--- src/rtl/pitch_ol_energy.sv ---
// Open-loop pitch energy: out = 1 + sum(L_mult(x,x)) over strided scratch samples, saturating (G.729 L_mac).
// Latency: done rises N+2 cycles after start is accepted; start ignored while busy.
module pitch_ol_energy #(
    parameter int FRAME_LEN = 80,
    parameter int STEP      = 2,
    parameter int ADDR_W    = 12
) (
    input  logic              clk,
    input  logic              reset,
    input  logic              start,
    input  logic [ADDR_W-1:0] baseAddr,
    output logic [ADDR_W-1:0] scratchMemAddr,
    input  logic [31:0]       scratchMemIn,
    output logic              done,
    output logic [31:0]       out
);
    localparam int NTERMS = (FRAME_LEN + STEP - 1) / STEP;
    localparam int CNT_W  = $clog2(NTERMS + 1);
    localparam logic [CNT_W-1:0] LAST = CNT_W'(NTERMS);

    typedef enum logic [1:0] {IDLE, READ, DRAIN, DONE} state_t;

    state_t             state, stateNext;
    logic [CNT_W-1:0]   termCnt;
    logic [ADDR_W-1:0]  nextAddr;
    logic               rdVld;
    logic [31:0]        acc;
    logic               accept;

    logic signed [15:0] sample;
    logic signed [31:0] square;
    logic [31:0]        term;
    logic [32:0]        sum;
    logic [31:0]        accSum;
    logic               unusedBits;

    assign accept = start && (state == IDLE || state == DONE);

    // L_mult(x,x) then L_add; both operands are non-negative so only positive saturation exists.
    assign sample     = scratchMemIn[15:0];
    assign square     = 32'(sample) * 32'(sample);
    assign term       = (sample == -16'sd32768) ? 32'h7FFF_FFFF : {square[30:0], 1'b0};
    assign sum        = {1'b0, acc} + {1'b0, term};
    assign accSum     = (sum[32] || sum[31]) ? 32'h7FFF_FFFF : sum[31:0];
    assign unusedBits = &{1'b0, scratchMemIn[31:16], square[31]};

    always_ff @(posedge clk or posedge reset) begin
        if (reset) begin
            state <= IDLE;
        end else begin
            state <= stateNext;
        end
    end

    always_comb begin
        stateNext = state;
        case (state)
            IDLE, DONE: if (start) stateNext = READ;
            READ:       if (termCnt == LAST) stateNext = DRAIN;
            DRAIN:      stateNext = DONE;
            default:    stateNext = IDLE;
        endcase
    end

    always_ff @(posedge clk or posedge reset) begin
        if (reset) begin
            scratchMemAddr <= '0;
            nextAddr       <= '0;
            termCnt        <= '0;
            rdVld          <= 1'b0;
            acc            <= '0;
            done           <= 1'b0;
            out            <= '0;
        end else if (accept) begin
            nextAddr <= baseAddr;
            termCnt  <= '0;
            rdVld    <= 1'b0;
            acc      <= 32'h0000_0001;
            done     <= 1'b0;
        end else begin
            rdVld <= 1'b0;
            if (state == READ && termCnt != LAST) begin
                scratchMemAddr <= nextAddr;
                nextAddr       <= nextAddr + ADDR_W'(STEP);
                termCnt        <= termCnt + 1'b1;
                rdVld          <= 1'b1;
            end
            // Read data is consumed on the edge after its address was presented.
            if (rdVld) begin
                acc <= accSum;
            end
            if (state == DRAIN) begin
                done <= 1'b1;
                out  <= acc;
            end
        end
    end
endmodule

--- config.mk ---
export PLATFORM = asap7
export DESIGN_NAME = pitch_ol_energy
export DESIGN_NICKNAME = d
export VERILOG_FILES = /design/src/rtl/pitch_ol_energy.sv
export SDC_FILE = /design/constraint.sdc
export NUM_CORES = 1
export LEC_CHECK = 0
export ABC_AREA = 1
export BUFFER_PORTS_ARGS = -buffer_cell BUFx2_ASAP7_75t_R
export CAP_MARGIN = 20
export CORE_MARGIN = 0.75
export CORE_UTILIZATION = 35
export CORNER = WC
export CTS_CLUSTER_SIZE = 28
export DETAILED_ROUTE_END_ITERATION = 8
export GPL_ROUTABILITY_DRIVEN = 0
export GPL_TIMING_DRIVEN = 0
export PLACE_DENSITY_LB_ADDON = 0.08
export SKIP_CTS_REPAIR_TIMING = 1
export SLEW_MARGIN = 20
export SYNTH_ARGS = -nofsm -noshare
export SYNTH_HDL_FRONTEND = slang
export SYNTH_SLANG_ARGS = --single-unit
--- constraint.sdc ---
# times in ps, capacitances in fF
create_clock -name clk -period 3610 [get_ports clk]
set_clock_uncertainty 20 [all_clocks]
set_input_delay 0 -clock clk [delete_from_list [all_inputs] [get_ports clk]]
set_output_delay 0 -clock clk [all_outputs]
set_load 10 [all_outputs]
# After elaboration in Yosys (flattened, before gate mapping)
# Index checks and enable logic that the tools add are counted.
classes:
  addsub: 3
  mul: 1
  n_eq_ne: 8
  muxes: 15
  bitwise_logic: 1
  n_reduce_logical: 12
op_table:
  columns: ["op", "count"]
  rows:
  - ["2-to-1 mux 32 bit", 4]
  - ["adder 32 x 32 -> 33 bit", 1]
  - ["multiplier 16 x 16 -> 31 bit", 1]
  - ["2-to-1 mux 12 bit", 2]
  - ["== test 16 bit, second input constant", 1]
  - ["adder 12 x 2 -> 12 bit, second input constant", 1]
  - ["2-to-1 mux 6 bit", 2]
  - ["adder 6 x 1 -> 6 bit, second input constant", 1]
  - ["== test 6 bit, second input constant", 1]
  - ["inequality test 6 bit, second input constant", 1]
  - ["case mux 2 bit (3 select lines)", 1]
  - ["AND reduction 2 bit", 3]
  - ["nonzero test 2 bit", 3]
  - ["== test 2 bit, second input constant", 2]
  - ["2-to-1 mux 1 bit", 4]
  - ["2-to-1 mux 2 bit", 2]
  - ["inequality test 2 bit, second input constant", 2]
  - ["== test 2 x 1 -> 1 bit, second input constant", 1]
  - ["logical AND 1 bit", 2]
  - ["logical NOT 2 bit", 1]
  - ["logical OR 1 bit", 2]
  - ["OR reduction 2 bit", 1]
  - ["NOT 1 bit", 1]
word_totals:
  regBits: 98
  in_bits: 47
  output_inout_bits: 45
  word_cells: 48

# Longest topological paths before layout
# Gate-level depths: netlist of the first run.
depth:
  depth_word: 7
  mapped_depth: 38
  ltp_nobuf: 36

# Least setup slack after synthesis of the first run
# Ideal clock, no wire load.
synth_timing:
  kind: "input -> register"
  from: "input port scratchMemIn[4]"
  to: "register acc[29]"
  setup_ps: 36.1
  arrival_ps: 1475.5
  required_ps: 3553.9
  path_slack_ps: 2078.4
  path_stages: 33
  path_buffers: 4
  path_cell_list: "BUFx2 BUFx2 BUFx2 NAND2x1 FAx1 FAx1 INVx1 FAx1 INVx1 FAx1 INVx1 FAx1 INVx1 FAx1 XOR2x2 NAND2x1 OR3x1 NOR2x1 AOI21x1 AND2x2 NOR2x1 XOR2x2 AND2x2 NAND2x1 INVx1 AOI21x1 OAI21x1 AOI21x1 NOR2x1 NAND2x2 BUFx6f OAI21x1 NAND2x2"
synth_between:
  elab_chain_cells: 7
  word_cells_on_any_way: 8
  cone_classes: "add/sub: 1; mul: 1; eq/ne: 1; mux: 4; reduce/logical: 1"
synth_lines:
  columns: ["item", "line_no", "source"]
  rows:
  - ["from (decl)", "13", "input logic [31:0] scratchMemIn,"]
  - ["multiplier 16 x 16 -> 31 bit / == test 16 bit (equally long branches)", "41, 42", null]
  - ["2-to-1 mux 32 bit (*)", "42", "assign term = (sample == -16'sd32768) ? 32'h7FFF_FFFF : {square[30:0], 1'b0};"]
  - ["adder 32 x 32 -> 33 bit (*)", "43", "assign sum = {1'b0, acc} + {1'b0, term};"]
  - ["logical OR 1 bit", "44", "assign accSum = (sum[32] || sum[31]) ? 32'h7FFF_FFFF : sum[31:0];"]
  - ["2-to-1 mux 32 bit (*)", "44", null]
  - ["2-to-1 mux 32 bit (*)", "89", "if (rdVld) begin"]
  - ["2-to-1 mux 32 bit (*)", "74", "end else if (accept) begin"]
  - ["to (signal assigned)", "90", "acc <= accSum;"]
  - ["to (decl)", "27", "logic [31:0] acc;"]
# Mark *: on every way between the ends. The rest lies on a longest branch, timed or not. The select of a mux whose other input is x is not followed.
# A chain may end at the register's enable or synchronous reset.

# Final worst setup path of the first run
layout_timing:
  from: "input port scratchMemIn[4]"
  to: "register acc[4]"
# Same word-level chain as after synthesis.

==> key figures, run 1 <==
Route
  • Total number of vias: 15200
  • Initial DRC Count: 268
  • Routed wirelength normalized by instance count: 2.07 um
  • Number of nets with antenna violations after detailed routing: 0
  • Count of unresolved DRC violations after routing: 0
  • Number of iterations in the first detailed-routing pass: 4
  • Final WL: 5.00 mm
  • Via/cell ratio: 6.28

Hold path
  • Worst hold path class: primary input to flip-flop

Global route
  • Remaining global-route overflow: 0
  • Vias in the first global route: 14600
  • First-pass GRT wire length: 7.95 mm
  • Total global-route track usage: 0.0860
  • Largest net degree at the start of global routing: 31

Logic synthesis
  • Synthesized flop and latch total: 96
  • Predominant post-synthesis flop cell: DFFASRHQNx1_ASAP7_75t_R
  • Synthesized netlist cell count: 1962
  • Biggest area contributors in the synthesized netlist: FAx1_ASAP7_75t_R 16%, DFFASRHQNx1_ASAP7_75t_R 16%, XOR2x2_ASAP7_75t_R 12%
  • Synth Cell Area: 224 um2
  • Area leader, netlist: FAx1_ASAP7_75t_R
  • Async set or reset register ratio after synthesis: 1.00
  • Mean post-synth cell area: 0.114 um2
  • Count of warnings emitted by yosys: 1
  • Post-synth top cells: 456 x INVx1_ASAP7_75t_R, 196 x NOR2x1_ASAP7_75t_R, 179 x FAx1_ASAP7_75t_R, 166 x XOR2x2_ASAP7_75t_R, 147 x NAND2x1_ASAP7_75t_R
  • Cell variety after synth: 41
  • Proportion of synthesized chip area in sequential cells: 0.162
  • Share of Yosys cell area claimed by the top area cell type: 0.163
  • Cell with the most instances after synthesis: INVx1_ASAP7_75t_R

Critical path
  • Buffer and inverter count on the worst path: 9
  • R2r setup slk: 2432 ps
  • Critical path depth: 33
  • Biggest cell delay along the critical path: 161 ps
  • Worst-path fanout max: 10
  • Critical register-to-register path endpoint: acc[4]$_DFFE_PP0P_
  • Path type of the worst setup path: primary input to flip-flop
  • CP Launch Point: scratchMemIn[4]
  • Top cell by count, worst path: FAx1_ASAP7_75t_R
  • CP Capture Point: acc[4]$_DFFE_PP0P_
  • CP startpoint kind: primary input
  • WP data required: 3639 ps
  • Arrival time reported for the critical path endpoint: 1682 ps
  • Number of cells on the worst reg-to-reg path: 27
  • Type of destination of the critical path: flip-flop
  • CP max-delay cell: FAx1_ASAP7_75t_R
  • Source of the worst register-to-register timing path: acc[0]$_DFFE_PP0P_
  • Cell type group with the largest total delay on the critical path: adder cells

Clocking
  • CTS tree: done
  • Clock buffer count from CTS: 9
  • Clk Tree Root Cell: BUFx8_ASAP7_75t_R
  • Number of sinks on the clock net: 96
  • H-Tree Depth: 3
  • Clock insertion delay at the later pin of the skew report: 85 ps
  • Buffer levels on the longest clock path: 2
  • Clock-pin slew of the registers on the worst-case setup and hold paths: 30 ps

Final layout
  • Diodes inserted: 0
  • Share of cells above drive strength 1: 0.284
  • Cell area after layout: 247 um2
  • Nets: 2408
  • Number of fill cells: 3498
  • Synth-to-layout area growth: 10.3%
  • Number of standard cells in the final layout excluding fillers: 2420

STA
  • Hold violation count in the final report: 0
  • Final sum of negative setup slack: 0 ps
  • Unrepaired setup endpoints after global routing: no
  • Final setup violation count: 0
  • Transition time of the tightest slew-check pin: 235 ps
  • Remaining max-slew budget at the tightest pin: 0.267
  • Max Clk Rate: 605 MHz
  • Ratio of final minimum period to clock period: 0.458
  • Slew Viols, Final: 0
  • Post-layout minimum cycle time: 1654 ps
  • Final worst hold slack: 3.91 ps

Die
  • Top Ports: 92
  • Die span in x: 26.8 um
  • Initial Util: 0.354
  • Die Height: 26.8 um
  • Area of the placeable core: 635 um2
  • Area enclosed by the die boundary: 719 um2
  • Cell Rows: 93

Outcome
  • Outcome: finished clean

Placed design
  • Total of buffers placed on input and output ports: 67
  • Cell total after placement: 2360
  • Total half-perimeter wirelength after legalization and detailed placement: 4.33 mm
  • Cell area reported after detailed placement: 241 um2

Run
  • Max Cap Viol: 0
[worst min-delay path by stage]
| stage | start | cells after the start | slack, ps | to |
|---|---|---|---|---|
| after detailed placement | reset | 2 | 7 | out[17]$_DFFE_PP0P_ |
| after global placement | baseAddr[0] | 2 | 18 | nextAddr[0]$_DFFE_PP0P_ |
| final | baseAddr[2] | 5 | 4 | nextAddr[2]$_DFFE_PP0P_ |
| after global routing | baseAddr[2] | 5 | 3 | nextAddr[2]$_DFFE_PP0P_ |
| after CTS | reset | 2 | -91 | out[19]$_DFFE_PP0P_ |
| after floorplan | baseAddr[0] | 1 | -9 | nextAddr[0]$_DFFE_PP0P_ |
[metrics by stage]
step           worst slack (ps)  utilization
2_1_floorplan              2078            -
6_report                   1956        0.390
4_1_cts                    1952        0.385
5_1_grt                    1882        0.390
3_5_place_dp               1858        0.380
3_3_place_gp               1857        0.379
[sequential cells by signal (all words and copies together), names as in the netlist]
register,flops
done,1
rdVld,1
termCnt,6
state,2
nextAddr,12
acc,31
out,31
scratchMemAddr,12
[logic make-up after synthesis]
group,after synthesis,share of synthesized area
simple gates,580,0.239
fa+ha+maj,192,0.170
xor+xnor,196,0.140
flops,96,0.162
other cells,2,0.000390
compound gates,338,0.164
buf+inv,558,0.124
[worst min-delay path: stages]
cell	delay (ps)
BUFx2_ASAP7_75t_R	23
BUFx2_ASAP7_75t_R	27
BUFx2_ASAP7_75t_R	27
AO32x1_ASAP7_75t_R	28
AO21x1_ASAP7_75t_R	26
[layer usage]
metal,wire (um),global-route usage,up-vias,part of all wire
M1,-,-,5837,-
M2,2150,0.212,8814,0.43
M3,2570,0.181,490,0.51
M4,222,0.0112,53,0.044
M5,51,0.0100,0,0.010
M6,0,0,0,0
M7,0,0,-,0
[cells in the final DEF, fill, tap and decap left out, drive strengths merged, types with 11 or more instances in the layout]
cell	synthesis	final
INV	467	470
BUF	91	215
NOR2	201	201
FA	179	179
XOR2	166	166
NAND2	153	153
AND2	137	137
AO21	105	105
OAI21	96	96
DFFASRHQN	96	96
TIEHI	1	96
AOI21	68	68
AND3	43	43
XNOR2	30	30
AO32	27	27
OA21	19	19
NAND3	15	15
MAJ	13	13
OR3	11	11
[cell type report]
class / instances / area [um2] / share of cell area
Tap cell: 233 / 6.79 / 0.0275
Clock buffer: 10 / 1.75 / 0.00707
Sequential cell: 96 / 36.4 / 0.147
Multi-Input combinational cell: 1306 / 160 / 0.647
Clock inverter: 6 / 1.28 / 0.00519
Inverter: 467 / 20.7 / 0.0835
Timing Repair Buffer: 114 / 9.05 / 0.0366
Tie cell: 97 / 4.24 / 0.0171
Buffer: 91 / 7.17 / 0.0290
Power of run 1 is not shown: default switching activity piles up to over one toggle a cycle in this logic, so the estimate is an artifact.
==> run 2, diff against run 1 <==
clock period = 1530 ps   (was 3610 ps; I/O delays follow)
==> run 2 against run 1 <==
Critical endpoint is now acc[2]$_DFFE_PP0P_; routed wire length rose by 1.8%; highest routed layer unchanged; global-route usage barely moved; worst hold slack improved by 0.96 ps.
==> key figures, run 2 (synthesized netlist as in run 1, its figures left out) <==
Placed design
  • Total half-perimeter wirelength after legalization and detailed placement: 4.33 mm
  • Cell area reported after detailed placement: 241 um2
  • Total of buffers placed on input and output ports: 67

Global route
  • Vias in the first global route: 14500
  • Remaining global-route overflow: 0
  • Largest net degree at the start of global routing: 31
  • Total global-route track usage: 0.0861
  • First-pass GRT wire length: 7.94 mm

STA
  • Post-layout minimum cycle time: 1459 ps
  • Slew Viols, Final: 0
  • Hold violation count in the final report: 0
  • Remaining max-slew budget at the tightest pin: 0.539
  • Transition time of the tightest slew-check pin: 148 ps
  • Final setup violation count: 0
  • Ratio of final minimum period to clock period: 0.953
  • Max Clk Rate: 686 MHz

Critical path
  • Path type of the worst setup path: primary input to flip-flop
  • Buffer and inverter count on the worst path: 11
  • Cell type group with the largest total delay on the critical path: adder cells
  • Type of destination of the critical path: flip-flop
  • Arrival time reported for the critical path endpoint: 1485 ps
  • CP startpoint kind: primary input
  • Top cell by count, worst path: FAx1_ASAP7_75t_R
  • WP data required: 1557 ps
  • Biggest cell delay along the critical path: 130 ps
  • CP max-delay cell: FAx1_ASAP7_75t_R
  • Worst-path fanout max: 11

Final layout
  • Nets: 2482
  • Sequential Area: 36.4 um2
  • Share of cells above drive strength 1: 0.311
  • Final core utilization: 0.402
  • Multi-input combinational cell area: 160 um2
  • Diodes inserted: 0
  • Cell area after layout: 255 um2
  • Leading cell type in the layout, fill and taps excluded: INVx1_ASAP7_75t_R
  • Synth-to-layout area growth: 13.7%
  • Leading cell types in the layout, fill and taps excluded: 452 x INVx1_ASAP7_75t_R, 209 x BUFx2_ASAP7_75t_R, 196 x NOR2x1_ASAP7_75t_R, 179 x FAx1_ASAP7_75t_R, 166 x XOR2x2_ASAP7_75t_R
  • Number of fill cells: 3540
  • Largest registers: acc: 31 flops, out: 31 flops

Route
  • Routed M4 length: 208 um
  • Final WL: 5.09 mm
  • Uppermost metal layer occupied by signal nets: M5
  • Routed M2 length: 2.20 mm
  • Number of iterations in the first detailed-routing pass: 4
  • Initial DRC Count: 330
  • Via/cell ratio: 6.31
  • Number of nets with antenna violations after detailed routing: 0
  • Routed wirelength normalized by instance count: 2.04 um
  • Count of unresolved DRC violations after routing: 0
  • M3 wirelength from detailed routing: 2.62 mm
  • Total number of vias: 15700

Outcome
  • Outcome: finished clean

Die
  • Die Height: 26.8 um
  • Top Ports: 92
  • Cell Rows: 93
  • Die span in x: 26.8 um
  • Initial Util: 0.354
  • Area enclosed by the die boundary: 719 um2
  • Area of the placeable core: 635 um2

Clocking
  • CTS tree: done
  • H-Tree Depth: 3
  • Number of sinks on the clock net: 96
  • Buffer levels on the longest clock path: 2
  • Clock buffer count from CTS: 9
  • Clock insertion delay at the later pin of the skew report: 86 ps
  • Clock-pin slew of the registers on the worst-case setup and hold paths: 33 ps
  • Clk Tree Root Cell: BUFx8_ASAP7_75t_R

Run
  • Max Cap Viol: 0

Hold path
  • Worst hold path class: primary input to flip-flop
-- run 2: final cells by class --
type,count,area share
timing repair buffer,193,0.0606
inverter,467,0.0812
buffer,86,0.0317
multi-input combinational,1306,0.629
sequential,96,0.143
tap,233,0.0266
tie,97,0.0166
clock inverter,6,0.00497
clock buffer,10,0.00697
-- run 2: per-layer routing --
metal,GRT usage,vias up
M4,0.00782,56
M2,0.217,9160
M3,0.179,542
M6,0,0
M1,-,5984
M7,0,-
M5,0.0112,0
-- run 2: final timing paths --
| kind | from | end | slack [ps] | cells past startpoint |
|---|---|---|---|---|
| max in group asynchronous | reset | out[4]$_DFFE_PP0P_ | 1393 | 7 |
| hold / removal | baseAddr[3] | nextAddr[3]$_DFFE_PP0P_ | 5 | 5 |
| hold reg to reg | done$_DFFE_PP0P_ | done$_DFFE_PP0P_ | 81 | 2 |
| min in group asynchronous | reset | acc[10]$_DFFE_PP0P_ | 13 | 6 |
| setup / recovery | scratchMemIn[7] | acc[2]$_DFFE_PP0P_ | 71 | 33 |
| setup reg to reg | acc[0]$_DFFE_PP0P_ | acc[4]$_DFFE_PP0P_ | 364 | 27 |
-- run 2: worst reg2reg max path, stage delays in order, from the launching register on --
cell	delay, ps
DFFASRHQNx1_ASAP7_75t_R	120
NOR2x1_ASAP7_75t_R	45
AO21x1_ASAP7_75t_R	47
MAJx2_ASAP7_75t_R	47
FAx1_ASAP7_75t_R	31
INVx1_ASAP7_75t_R	36
FAx1_ASAP7_75t_R	39
INVx1_ASAP7_75t_R	29
AO21x1_ASAP7_75t_R	36
AO21x1_ASAP7_75t_R	38
AND3x1_ASAP7_75t_R	33
OA21x2_ASAP7_75t_R	42
FAx1_ASAP7_75t_R	72
INVx1_ASAP7_75t_R	44
FAx1_ASAP7_75t_R	53
OAI21x1_ASAP7_75t_R	26
AOI21x1_ASAP7_75t_R	32
OAI21x1_ASAP7_75t_R	28
AOI21x1_ASAP7_75t_R	32
OAI21x1_ASAP7_75t_R	30
AOI21x1_ASAP7_75t_R	32
OAI21x1_ASAP7_75t_R	27
AOI21x1_ASAP7_75t_R	24
NOR2x1_ASAP7_75t_R	27
NAND2x2_ASAP7_75t_R	50
BUFx6f_ASAP7_75t_R	47
NOR2x1_ASAP7_75t_R	24
OAI21x1_ASAP7_75t_R	19
-- run 2: through the flow --
| step | cells | setup WS [ps] | TNS [ps] | hold slack (ps) |
|---|---|---|---|---|
| 6_report | 2494 | 71.4 | 0 | 4.88 |
| 5_1_grt | 2494 | -4.29 | -25.5 | 2.42 |
| 4_1_cts | 2376 | -116 | -3280 | -89.0 |
| 3_5_place_dp | 2360 | -212 | -6184 | 8.37 |
| 3_3_place_gp | 2357 | -210 | -6140 | 17.5 |
| 2_1_floorplan | 2057 | 10.0 | 0 | -9.40 |
Power of run 2 is left out for the same reason.
==> run 3, diff against run 2 <==
PLACE_DENSITY_LB_ADDON = unset   (was 0.08)
==> run 3 against run 2 <==
Die area unchanged; count of clock-buffer cells in the layout unchanged; sequential cell count unchanged; non-clock buffer count down 15; setup slack worse by 16 ps; global-route usage down 0.62 points; critical path depth up 4; utilization down 0.32 points; critical endpoint is now acc[5]$_DFFE_PP0P_; largest cell class unchanged; highest routed layer unchanged.
==> key figures, run 3 (synthesized netlist as in run 1, its figures left out) <==
Outcome
  • Outcome: finished clean

Final layout
  • Synth-to-layout area growth: 12.8%
  • Nets: 2467
  • Leading cell types in the layout, fill and taps excluded: 454 x INVx1_ASAP7_75t_R, 210 x BUFx2_ASAP7_75t_R, 195 x NOR2x1_ASAP7_75t_R, 179 x FAx1_ASAP7_75t_R, 166 x XOR2x2_ASAP7_75t_R
  • Largest registers: acc: 31 flops, out: 31 flops
  • Diodes inserted: 0
  • Leading cell type in the layout, fill and taps excluded: INVx1_ASAP7_75t_R
  • Number of standard cells in the final layout excluding fillers: 2479
  • Share of cells above drive strength 1: 0.305

Die
  • Initial Util: 0.354
  • Die span in x: 26.8 um
  • Area of the placeable core: 635 um2
  • Die Height: 26.8 um
  • Area enclosed by the die boundary: 719 um2
  • Top Ports: 92
  • Cell Rows: 93

STA
  • Post-layout minimum cycle time: 1475 ps
  • Transition time of the tightest slew-check pin: 171 ps
  • Final setup violation count: 0
  • Ratio of final minimum period to clock period: 0.964
  • Max Clk Rate: 678 MHz
  • Hold violation count in the final report: 0
  • Slew Viols, Final: 0
  • Remaining max-slew budget at the tightest pin: 0.465

Critical path
  • Biggest cell delay along the critical path: 101 ps
  • CP max-delay cell: FAx1_ASAP7_75t_R
  • Arrival time reported for the critical path endpoint: 1504 ps
  • Type of destination of the critical path: flip-flop
  • WP data required: 1559 ps
  • Worst-path fanout max: 10
  • CP startpoint kind: primary input
  • Path type of the worst setup path: primary input to flip-flop

Hold path
  • Worst hold path class: primary input to flip-flop

Route
  • Total number of vias: 15600
  • Initial DRC Count: 366
  • Routed wirelength normalized by instance count: 1.90 um
  • Via/cell ratio: 6.28
  • Number of nets with antenna violations after detailed routing: 0
  • Count of unresolved DRC violations after routing: 0
  • Number of iterations in the first detailed-routing pass: 4
  • Final WL: 4.70 mm

Clocking
  • H-Tree Depth: 3
  • Number of sinks on the clock net: 96
  • Clock buffer count from CTS: 9
  • Clock-pin slew of the registers on the worst-case setup and hold paths: 31 ps
  • CTS tree: done
  • Clk Tree Root Cell: BUFx8_ASAP7_75t_R
  • Clock insertion delay at the later pin of the skew report: 84 ps
  • Buffer levels on the longest clock path: 2

Global route
  • Remaining global-route overflow: 0
  • Vias in the first global route: 14600
  • Total global-route track usage: 0.0799
  • First-pass GRT wire length: 7.51 mm
  • Largest net degree at the start of global routing: 31

Placed design
  • Total of buffers placed on input and output ports: 67
  • Cell total after placement: 2360
  • Total half-perimeter wirelength after legalization and detailed placement: 4.00 mm

Run
  • Max Cap Viol: 0
## run 3: metrics by stage
step | TNS (ps) | setup slack [ps] | area (um2) | hold slack [ps] | utilization
global route | -136 | -8.99 | 253 | 1.35 | 0.399
finish | 0 | 55.4 | 253 | 3.99 | 0.399
CTS | -2877 | -99.6 | 244 | -91.7 | 0.384
global placement | -5400 | -183 | 240 | 17.5 | 0.379
detailed placement | -5789 | -196 | 241 | 6.03 | 0.380
floorplan | 0 | 10.0 | 229 | -9.40 | -
## run 3: per-layer routing
layer	wire, um	GRT usage	vias up
M5	41	0.00958	0
M3	2510	0.173	714
M4	365	0.0148	42
M2	1790	0.188	8867
M1	-	-	5955
M7	0	0	-
M6	0	0	0
## run 3: worst max-delay path, delay by kind of cell
kind            cells  cell delay, ps
compound gates      7             194
fa+ha+maj           6             439
xor+xnor            1              51
simple gates       11             345
buf+inv            12             459
## run 3: worst paths after layout
check	depth (start not counted)	to	from	slack, ps
max	37	acc[5]$_DFFE_PP0P_	scratchMemIn[8]	55
min reg2reg	2	done$_DFFE_PP0P_	done$_DFFE_PP0P_	81
min in group asynchronous	6	out[21]$_DFFE_PP0P_	reset	12
max reg2reg	27	acc[5]$_DFFE_PP0P_	acc[0]$_DFFE_PP0P_	362
max in group asynchronous	8	acc[6]$_DFFE_PP0P_	reset	1352
min	4	nextAddr[11]$_DFFE_PP0P_	start	4
## run 3: cell type report
cell class / instances / area, um2
fillers: 3228 / 381
multi-input cells: 1306 / 160
flip-flops and latches: 96 / 36.4
inverters: 467 / 20.7
repair buffers: 177 / 14.2
plain buffers: 87 / 7.89
well taps: 233 / 6.79
tie cells: 97 / 4.24
clock buffers: 10 / 1.65
clock inverters: 6 / 1.06
Power of run 3 is left out for the same reason.
